`config.mk`:
```
export PLATFORM = asap7
export DESIGN_NAME = mlc_capture_writer_flat
export DESIGN_NICKNAME = d
export VERILOG_FILES = /design/src/rtl/mlc_capture_writer_if.sv /design/src/rtl/mlc_capture_writer.sv /design/src/flat_wrapper.sv
export SDC_FILE = /design/constraint.sdc
export NUM_CORES = 1
export LEC_CHECK = 0
export BUFFER_PORTS_ARGS = -buffer_cell BUFx2_ASAP7_75t_R
export CORE_AREA = 1 1 45.1 34.3
export CORNER = TC
export DETAILED_ROUTE_END_ITERATION = 7
export DIE_AREA = 0 0 46.1 35.3
export PLACE_DENSITY = 0.71
export SETUP_SLACK_MARGIN = 10.0
export SLEW_MARGIN = 5
export SYNTH_ARGS = -nofsm -noshare
export SYNTH_HDL_FRONTEND = slang
export SYNTH_SLANG_ARGS = --single-unit
```
`constraint.sdc`:
```
# times in ps, capacitances in fF
create_clock -name sys_clk -period 950 [get_ports sys_clk]
set_input_delay 285 -clock sys_clk [delete_from_list [all_inputs] [get_ports sys_clk]]
set_output_delay 285 -clock sys_clk [all_outputs]
set_load 1 [all_outputs]
```
`src/rtl/mlc_capture_writer_if.sv`:
```
// rtl/mlc_capture_writer_if.sv - capture, control and DDR3 write-port signals of the capture writer
interface mlc_capture_writer_if #(
  parameter int ADDR_W = 27
);
  logic              start;
  logic              flush;
  logic [63:0]       mlc_data;
  logic              mlc_data_valid;
  logic              ddr3_ack;
  logic              cmd_valid;
  logic              cmd_ready;
  logic [ADDR_W-1:0] cmd_addr;
  logic [4:0]        cmd_len;
  logic [63:0]       wdata;
  logic              wdata_valid;
  logic              wdata_ready;
  logic              wdata_last;
  logic              busy;
  logic              done;
  logic [31:0]       word_count;

  modport master (
    output start, flush, mlc_data, mlc_data_valid, cmd_ready, wdata_ready,
    input  ddr3_ack, cmd_valid, cmd_addr, cmd_len, wdata, wdata_valid,
    input  wdata_last, busy, done, word_count
  );

  modport slave (
    input  start, flush, mlc_data, mlc_data_valid, cmd_ready, wdata_ready,
    output ddr3_ack, cmd_valid, cmd_addr, cmd_len, wdata, wdata_valid,
    output wdata_last, busy, done, word_count
  );
endinterface

```
`src/rtl/mlc_capture_writer.sv`:
```
// rtl/mlc_capture_writer.sv - buffers capture words in a FIFO and writes them to DDR3 as address/length bursts
module mlc_capture_writer #(
  parameter int                DEPTH     = 16,
  parameter int                BURST     = 8,
  parameter int                ADDR_W    = 27,
  parameter logic [ADDR_W-1:0] BASE_ADDR = '0,
  parameter int                ADDR_STEP = 8
) (
  input  logic                 sys_clk,
  input  logic                 rst,
  mlc_capture_writer_if.slave  bus
);
  localparam int            AW          = (DEPTH > 1) ? $clog2(DEPTH) : 1;
  localparam int            CW          = $clog2(DEPTH) + 1;
  localparam logic [CW-1:0] FULL_COUNT  = CW'(DEPTH);
  localparam logic [CW-1:0] BURST_COUNT = CW'(BURST);
  localparam logic [4:0]    BURST_LEN   = 5'(BURST);

  typedef enum logic [2:0] {
    S_IDLE,
    S_COLLECT,
    S_CMD,
    S_DATA,
    S_DONE
  } state_t;

  state_t            r_state;
  logic [63:0]       r_mem [DEPTH];
  logic [AW-1:0]     r_wr_ptr;
  logic [AW-1:0]     r_rd_ptr;
  logic [CW-1:0]     r_count;
  logic              r_flush_pend;
  logic [ADDR_W-1:0] r_addr;
  logic [ADDR_W-1:0] r_cmd_addr;
  logic [4:0]        r_cmd_len;
  logic [4:0]        r_beat;
  logic              r_cmd_valid;
  logic              r_wdata_valid;
  logic              r_wdata_last;
  logic              r_busy;
  logic              r_done;
  logic [31:0]       r_word_count;

  logic              w_active;
  logic              w_accepting;
  logic              w_full;
  logic              w_push;
  logic              w_pop;
  logic [CW-1:0]     w_count_next;
  logic [ADDR_W-1:0] w_addr_inc;

  assign w_active     = (r_state == S_COLLECT) || (r_state == S_CMD) || (r_state == S_DATA);
  assign w_accepting  = w_active && !r_flush_pend;
  // Full is judged on the count at the start of the cycle; a same-cycle pop does not open a slot.
  assign w_full       = (r_count == FULL_COUNT);
  assign w_push       = bus.mlc_data_valid && !w_full && w_accepting;
  assign w_pop        = r_wdata_valid && bus.wdata_ready;
  assign w_count_next = r_count + CW'(w_push) - CW'(w_pop);
  assign w_addr_inc   = ADDR_W'(r_cmd_len) * ADDR_W'(ADDR_STEP);

  assign bus.ddr3_ack    = w_push;
  assign bus.cmd_valid   = r_cmd_valid;
  assign bus.cmd_addr    = r_cmd_addr;
  assign bus.cmd_len     = r_cmd_len;
  assign bus.wdata       = r_wdata_valid ? r_mem[r_rd_ptr] : 64'd0;
  assign bus.wdata_valid = r_wdata_valid;
  assign bus.wdata_last  = r_wdata_last;
  assign bus.busy        = r_busy;
  assign bus.done        = r_done;
  assign bus.word_count  = r_word_count;

  always_ff @(posedge sys_clk) begin
    if (w_push) begin
      r_mem[r_wr_ptr] <= bus.mlc_data;
    end
  end

  always_ff @(posedge sys_clk or posedge rst) begin
    if (rst) begin
      r_wr_ptr <= '0;
      r_rd_ptr <= '0;
      r_count  <= '0;
    end else begin
      if (w_push) begin
        r_wr_ptr <= r_wr_ptr + AW'(1);
      end
      if (w_pop) begin
        r_rd_ptr <= r_rd_ptr + AW'(1);
      end
      r_count <= w_count_next;
    end
  end

  always_ff @(posedge sys_clk or posedge rst) begin
    if (rst) begin
      r_state       <= S_IDLE;
      r_flush_pend  <= 1'b0;
      r_addr        <= BASE_ADDR;
      r_cmd_addr    <= '0;
      r_cmd_len     <= '0;
      r_beat        <= '0;
      r_cmd_valid   <= 1'b0;
      r_wdata_valid <= 1'b0;
      r_wdata_last  <= 1'b0;
      r_busy        <= 1'b0;
      r_done        <= 1'b0;
      r_word_count  <= '0;
    end else begin
      r_done <= 1'b0;
      if (w_push) begin
        r_word_count <= r_word_count + 32'd1;
      end
      if (w_active && bus.flush) begin
        r_flush_pend <= 1'b1;
      end

      case (r_state)
        S_IDLE: begin
          if (bus.start) begin
            r_state      <= S_COLLECT;
            r_busy       <= 1'b1;
            r_addr       <= BASE_ADDR;
            r_word_count <= '0;
            r_flush_pend <= 1'b0;
          end
        end

        // Decisions use the post-push count so a burst is commanded the cycle after its last word lands.
        S_COLLECT: begin
          if (w_count_next >= BURST_COUNT) begin
            r_state     <= S_CMD;
            r_cmd_valid <= 1'b1;
            r_cmd_addr  <= r_addr;
            r_cmd_len   <= BURST_LEN;
          end else if (r_flush_pend && (w_count_next != '0)) begin
            r_state     <= S_CMD;
            r_cmd_valid <= 1'b1;
            r_cmd_addr  <= r_addr;
            r_cmd_len   <= 5'(w_count_next);
          end else if (r_flush_pend) begin
            r_state <= S_DONE;
            r_done  <= 1'b1;
          end
        end

        S_CMD: begin
          if (bus.cmd_ready) begin
            r_state       <= S_DATA;
            r_cmd_valid   <= 1'b0;
            r_wdata_valid <= 1'b1;
            r_wdata_last  <= (r_cmd_len == 5'd1);
            r_beat        <= '0;
          end
        end

        S_DATA: begin
          if (w_pop) begin
            if (r_wdata_last) begin
              r_state       <= S_COLLECT;
              r_wdata_valid <= 1'b0;
              r_wdata_last  <= 1'b0;
              r_addr        <= r_addr + w_addr_inc;
            end else begin
              r_beat       <= r_beat + 5'd1;
              r_wdata_last <= ((r_beat + 5'd2) == r_cmd_len);
            end
          end
        end

        S_DONE: begin
          r_state <= S_IDLE;
          r_busy  <= 1'b0;
        end

        default: begin
          r_state <= S_IDLE;
          r_busy  <= 1'b0;
        end
      endcase
    end
  end
endmodule

```
`src/flat_wrapper.sv`:
```
// flat-port wrapper written by rule: the top's interface ports become plain ports
module mlc_capture_writer_flat 
#(
  parameter int                DEPTH     = 16,
  parameter int                BURST     = 8,
  parameter int                ADDR_W    = 27,
  parameter logic [ADDR_W-1:0] BASE_ADDR = '0,
  parameter int                ADDR_STEP = 8
)
  (sys_clk, rst, bus_start, bus_flush, bus_mlc_data, bus_mlc_data_valid, bus_cmd_ready, bus_wdata_ready, bus_ddr3_ack, bus_cmd_valid, bus_cmd_addr, bus_cmd_len, bus_wdata, bus_wdata_valid, bus_wdata_last, bus_busy, bus_done, bus_word_count);
  mlc_capture_writer_if #(.ADDR_W(ADDR_W)) bus_i ();
  input  logic sys_clk;
  input  logic rst;
  input wire logic [$bits(bus_i.start)-1:0] bus_start;
  input wire logic [$bits(bus_i.flush)-1:0] bus_flush;
  input wire logic [$bits(bus_i.mlc_data)-1:0] bus_mlc_data;
  input wire logic [$bits(bus_i.mlc_data_valid)-1:0] bus_mlc_data_valid;
  input wire logic [$bits(bus_i.cmd_ready)-1:0] bus_cmd_ready;
  input wire logic [$bits(bus_i.wdata_ready)-1:0] bus_wdata_ready;
  output wire logic [$bits(bus_i.ddr3_ack)-1:0] bus_ddr3_ack;
  output wire logic [$bits(bus_i.cmd_valid)-1:0] bus_cmd_valid;
  output wire logic [$bits(bus_i.cmd_addr)-1:0] bus_cmd_addr;
  output wire logic [$bits(bus_i.cmd_len)-1:0] bus_cmd_len;
  output wire logic [$bits(bus_i.wdata)-1:0] bus_wdata;
  output wire logic [$bits(bus_i.wdata_valid)-1:0] bus_wdata_valid;
  output wire logic [$bits(bus_i.wdata_last)-1:0] bus_wdata_last;
  output wire logic [$bits(bus_i.busy)-1:0] bus_busy;
  output wire logic [$bits(bus_i.done)-1:0] bus_done;
  output wire logic [$bits(bus_i.word_count)-1:0] bus_word_count;
  assign bus_i.start = bus_start;
  assign bus_i.flush = bus_flush;
  assign bus_i.mlc_data = bus_mlc_data;
  assign bus_i.mlc_data_valid = bus_mlc_data_valid;
  assign bus_i.cmd_ready = bus_cmd_ready;
  assign bus_i.wdata_ready = bus_wdata_ready;
  assign bus_ddr3_ack = bus_i.ddr3_ack;
  assign bus_cmd_valid = bus_i.cmd_valid;
  assign bus_cmd_addr = bus_i.cmd_addr;
  assign bus_cmd_len = bus_i.cmd_len;
  assign bus_wdata = bus_i.wdata;
  assign bus_wdata_valid = bus_i.wdata_valid;
  assign bus_wdata_last = bus_i.wdata_last;
  assign bus_busy = bus_i.busy;
  assign bus_done = bus_i.done;
  assign bus_word_count = bus_i.word_count;
  mlc_capture_writer #(.DEPTH(DEPTH), .BURST(BURST), .ADDR_W(ADDR_W), .BASE_ADDR(BASE_ADDR), .ADDR_STEP(ADDR_STEP)) u_core (.sys_clk(sys_clk), .rst(rst), .bus(bus_i));
endmodule
```
==> results of run 1 <==
flip-flops by register name, summed over array words and instances, names as in the netlist:
name / cells
u_core.r_rd_ptr: 4
u_core.r_count: 5
u_core.bus.wdata_last: 1
u_core.r_addr: 24
u_core.bus.wdata_valid: 1
u_core.bus.word_count: 32
u_core.r_beat: 5
u_core.bus.done: 1
u_core.bus.busy: 1
u_core.bus.cmd_len: 4
u_core.r_mem: 1024
u_core.r_wr_ptr: 4
u_core.bus.cmd_addr: 24
u_core.r_flush_pend: 1
u_core.bus.cmd_valid: 1
u_core.r_state: 3
cells in the final DEF (no fill, tap or decap), drive strengths merged, types with 3 or more instances in the layout:
cell type / count
OA21: 329
TIELO: 4
AOI21: 6
AO21: 1231
AO32: 4
DFFASRHQN: 111
OA31: 3
OR3: 130
INV: 321
AND4: 75
AND2: 353
OR2: 20
XNOR2: 32
OR4: 23
NOR2: 845
OA222: 24
FA: 3
AO22: 3
NAND2: 370
AND3: 100
OR5: 10
AND5: 9
DFFHQN: 1024
OA211: 263
TIEHI: 111
BUF: 359
OAI21: 220
stage by stage:
step / cells / total power (uW) / util
after detailed placement: 6203 / 5440 / 0.530
after global placement: 6203 / 5430 / 0.530
after floorplan: 6193 / 5060 / -
final: 6305 / 6620 / 0.551
after global routing: 6305 / 6820 / 0.551
after CTS: 6305 / 6610 / 0.551
report_power, final:
| group | total [uW] | internal, uW | switching [uW] |
|---|---|---|---|
| registers | 2590 | 2240 | 346 |
| logic | 2830 | 1470 | 1370 |
| clock network | 1200 | 706 | 494 |
| total | 6620 | 4410 | 2210 |
final cells by class:
| type | instances | area (um^2) |
|---|---|---|
| clock buffers | 92 | 30.2 |
| well taps | 308 | 8.98 |
| repair buffers | 267 | 23.2 |
| flip-flops and latches | 1135 | 341 |
| multi-input cells | 4066 | 384 |
| tie cells | 115 | 5.03 |
| fillers | 7474 | 657 |
| inverters | 312 | 14.0 |
| clock inverters | 10 | 1.11 |
worst reg2reg max path: stages, from the launching register on:
cell	delay, ps
DFFASRHQNx1	139
AND3x4	73
AND2x4	25
NAND2x2	27
AND2x2	35
OAI21x1	15
FAx1	41
INVx1	16
OR4x1	40
AND2x2	23
XNOR2x2	35
INVx1	20
OA31x2	71
OA222x2	68
logic make-up after synthesis:
group           synth area share
xor+xnor                 0.00697
compound gates             0.263
simple gates               0.220
flops                      0.436
other cells             0.000112
fa+ha+maj               0.000783
buf+inv                   0.0738
metal layers:
| layer | GRT usage | wire [um] | part of all wire |
|---|---|---|---|
| M2 | 0.316 | 7000 | 0.40 |
| M3 | 0.246 | 8110 | 0.47 |
| M4 | 0.0238 | 1720 | 0.10 |
| M5 | 0.0223 | 452 | 0.026 |
| M6 | 0 | 0 | 0 |
| M7 | 0 | 0 | 0 |
worst min-delay path by stage:
stage / endpoint / start / depth (start not counted)
final: u_core.r_mem[6][36] / u_core.r_mem[6][36] / 2
after global routing: u_core.r_mem[6][13] / u_core.r_mem[6][13] / 2
after floorplan: u_core.r_mem[6][0] / u_core.r_mem[6][0] / 2
after CTS: u_core.r_mem[6][17] / u_core.r_mem[6][17] / 2
after global placement: u_core.r_mem[6][26] / u_core.r_mem[6][26] / 2
after detailed placement: u_core.r_mem[6][61] / u_core.r_mem[6][61] / 2
==> flow_summary.toml, run 1 <==
[run_status]
violations = "max-slew violations"
status = "finished with violations"

[job]
max-cap-violations = 0

[timing]
slew_headroom = -0.323
drv_slew = 74
tightest_slew_ps = 423
min_period_ps = 902
max_freq_mhz = 1110
finalSetupTns_ps = 0
hold_viol = 0
rsz0062_at_grt = "false"
fin_crit_sh = 0.950
skew_ps = 12.3
fin_ws_ps = 47.9
final-setup-viol-count = 0
hold_ws_ps = 64.3

[die]
ios = 205
die_w_um = 46.1
dieHeight_um = 35.3
start_util = 0.534
core_mm2 = 0.00146
die-area_mm2 = 0.00163
fp-row-count = 123

[yosys]
synth_cell_types = 47
yosys-top-cells-count = "AO21x1 (1231), DFFHQNx1 (1024), NOR2x1 (845)"
syn-cell-area_um2 = 782
yosys.area.top_type = "DFFHQNx1"
yosys.cell_count.top_type = "AO21x1"
synth-seq-area-share = 0.436
ys_async_sr_fraction = 0.0978
synth_area_leaders = "DFFHQNx1 (38%), AO21x1 (14%), NOR2x1 (9.5%), DFFASRHQNx1 (5.4%), BUFx2 (4.3%)"
ys_ff_latch = 1135
syn_avg_cell_area_um2 = 0.129
syn_inst = 6080
yosysTopAreaCellShare = 0.382
synth_flop_cell = "DFFHQNx1"
synth_warnings = 1

[setup_path]
cp_num_buf_inv = 2
path_delay_family = "compound AO/OA/AOI/OAI gates"
critPathKind = "reg2out"
cp-endpoint = "bus_wdata[35]"
rr_startpoint = "u_core.r_flush_pend"
reg2reg_setup_slack_ps = 303
end_kind = "output port"
reg2reg_depth = 13
max_stage_delay_ps = 134
path_depth = 6
critical_path.max_fanout = 105
crit_path_cell_trace = "BUFx10 > OA211x2 > OR3x1 > OA211x2 > OA21x2 > BUFx2"
path_common_cell = "OA211x2"
startpoint_type = "flip-flop"
r2r_end = "u_core.bus.cmd_addr[18]"
cp_slowest_cell = "OA211x2"
crit_arrival_ps = 617
worstSetupStartpoint = "u_core.r_rd_ptr[1]"
crit_required_ps = 665

[route]
drt_iter0_drc = 1278
drtPass1Iterations = 5
wirelength_um = 17300
via_count = 52500
viasPerCell = 8.33
ant_nets = 0
wl_per_cell_um = 2.74
drc_errors = 0

[place]
gp_congestion = 0.562
place_ws_ps = 194
dp.final_hpwl_um = 9180
postPlaceCellArea_um2 = 775
port_buffers = 200

[global_route]
grt_pass1_vias = 45600
grt.total_usage = 0.124
grt_first_pass_wirelength_um = 25900
overflow = 0
grt_max_degree = 163

[final_layout]
stdcell_area_um2 = 807
finalNetCount = 6029
layout-drive-gt1-share = 0.235
diodes = 0
area_growth_pct = 3.15

[clocking]
cts_resized = 0
clk_pin_slew_worst_paths_ps = 22
cts_buffers = 58
cts_setup_buffers = 0
htreeDepth = 2
clock_path_buffers = 3
cts-root-buf = "BUFx16f"
clkLatencyLatePin_ps = 99
cts_hold_buf = 0
clock-sinks = 1135
cts_tree = "done"

[power_and_ir_drop]
p_per_area_mw_per_mm2 = 8210
peakVddDrop_mv = 3.91
leakagePower_uw = 0.720

[worst_hold_path]
hold_class = "reg2reg"
Power figures use the tool's default switching activity.
==> inputs of run 2 (changes only) <==
- CORE_AREA: 1 1 45.1 34.3 -> 1 1 42.2 32.1
- DIE_AREA: 0 0 46.1 35.3 -> 0 0 43.2 33.1
- PLACE_DENSITY: 0.71 -> 0.79
==> run 2 against run 1 <==
The flow still finishes with violations (max-slew violations). Critical path depth up 2. Clock power fell by 19%. Register-to-register slack is essentially flat. Worst hold slack got worse by 0.14 ps. Global-route usage rose by 1.3 points. Clock skew grew 1.0 ps. Sequential power barely moved.
==> flow_summary.toml, run 2 (synthesis results as in run 1) <==
[setup_path]
end_kind = "output port"
crit_arrival_ps = 569
critical_path.max_fanout = 124
crit_path_cell_trace = "BUFx6f > AND2x2 > AO21x1 > OA21x2 > OAI21x1 > OA211x2 > OA21x2 > BUFx2"
rr_startpoint = "u_core.r_flush_pend"
max_stage_delay_ps = 108
cp_slowest_cell = "DFFASRHQNx1"
worstSetupStartpoint = "u_core.r_rd_ptr[0]"
reg2reg_setup_slack_ps = 303
reg2reg_depth = 13
cp-endpoint = "bus_wdata[46]"
startpoint_type = "flip-flop"
r2r_end = "u_core.bus.cmd_addr[13]"
critPathKind = "reg2out"
path_common_cell = "OA21x2"
crit_required_ps = 665

[route]
viasPerCell = 8.43
drtPass1Iterations = 4
drc_errors = 0
wl_per_cell_um = 2.68
ant_nets = 0
drt_iter0_drc = 1229
wirelength_um = 16800
via_count = 53000

[timing]
max_freq_mhz = 1170
hold_ws_ps = 64.2
fin_crit_sh = 0.899
skew_ps = 13.4
min_period_ps = 854
rsz0062_at_grt = "false"
slew_headroom = -0.268
drv_slew = 99
finalSetupTns_ps = 0
tightest_slew_ps = 406
final-setup-viol-count = 0
hold_viol = 0

[die]
die-area_mm2 = 0.00143
fp-row-count = 114
ios = 205
start_util = 0.617
core_mm2 = 0.00127
die_w_um = 43.2
dieHeight_um = 33.1

[global_route]
grt_first_pass_wirelength_um = 25500
grt_max_degree = 150
overflow = 0
grt_pass1_vias = 46400
grt.total_usage = 0.137

[power_and_ir_drop]
p_per_area_mw_per_mm2 = 7990
leakagePower_uw = 0.706
peakVddDrop_mv = 5.50

[clocking]
cts-root-buf = "BUFx8"
clock-sinks = 1135
clock_path_buffers = 3
cts_resized = 0
cts_tree = "done"
cts_setup_buffers = 0
clkLatencyLatePin_ps = 111
cts_buffers = 56
htreeDepth = 2
cts_hold_buf = 0
clk_pin_slew_worst_paths_ps = 19

[final_layout]
layout_commonest_cell = "AO21x1"
num-fill-cells = 6461
layout-drive-gt1-share = 0.235
largest_reg_flops = 1024
area_growth_pct = 2.04
finalNetCount = 6030
largest_register = "u_core.r_mem"
final_cells = 6283
diodes = 0
final_cell_mix = "AO21x1 (1231), DFFHQNx1 (1024), NOR2x1 (845)"

[run_status]
violations = "max-slew violations"
status = "finished with violations"

[place]
dp.final_hpwl_um = 9070
gp_congestion = 0.558
placed_cells = 6184
port_buffers = 200

[job]
max-cap-violations = 0

[worst_hold_path]
hold_class = "reg2reg"
-- run 2: cell type report --
type	count	area [um^2]	share of cell area
multi-input cells	4066	384	0.481
flip-flops and latches	1135	341	0.427
repair buffers	270	23.2	0.0290
clock buffers	91	22.4	0.0281
inverters	312	13.9	0.0175
well taps	286	8.34	0.0105
tie cells	115	5.03	0.00630
clock inverters	8	0.875	0.00110
-- run 2: routing by layer --
metal	routed length, um	track usage	vias up	part of all wire
M7	0	0	-	0
M6	0	0	0	0
M5	430	0.0236	4	0.026
M4	2200	0.0282	293	0.13
M3	7790	0.267	3515	0.46
M2	6400	0.353	29200	0.38
M1	-	-	20000	-
-- run 2: where the power goes --
group          switching, uW  internal (uW)  leakage (uW)
clock network            480            491        0.0350
logic                   1360           1450         0.430
registers                350           2240         0.241
total                   2200           4180         0.706
-- run 2: how the worst min path moves through the flow --
| stage | start | endpoint | slack, ps | cells past startpoint |
|---|---|---|---|---|
| after global placement | u_core.r_mem[6][52] | u_core.r_mem[6][52] | 64 | 2 |
| after detailed placement | u_core.r_mem[6][5] | u_core.r_mem[6][5] | 64 | 2 |
| after CTS | u_core.r_mem[6][5] | u_core.r_mem[6][5] | 64 | 2 |
| after floorplan | u_core.r_mem[6][0] | u_core.r_mem[6][0] | 63 | 2 |
| after global routing | u_core.r_mem[6][0] | u_core.r_mem[6][0] | 65 | 2 |
| final | u_core.r_mem[6][5] | u_core.r_mem[6][5] | 64 | 2 |
-- run 2: through the flow --
stage | cell area [um^2] | setup slack (ps) | total power [uW] | utilization
after global placement | 775 | 198 | 5400 | 0.612
after CTS | 798 | 119 | 6360 | 0.630
after global routing | 798 | 99.3 | 6570 | 0.630
after detailed placement | 775 | 195 | 5430 | 0.612
final | 798 | 96.4 | 6380 | 0.630
after floorplan | 787 | 211 | 5060 | -
-- run 2: critical path, delay by kind of cell, from the launching register on --
| kind | cells | cell delay, ps |
|---|---|---|
| AOI/OAI and AO/OA | 5 | 112 |
| DFF | 1 | 108 |
| and+or+nand+nor | 1 | 71 |
| buffers and inverters | 2 | 70 |
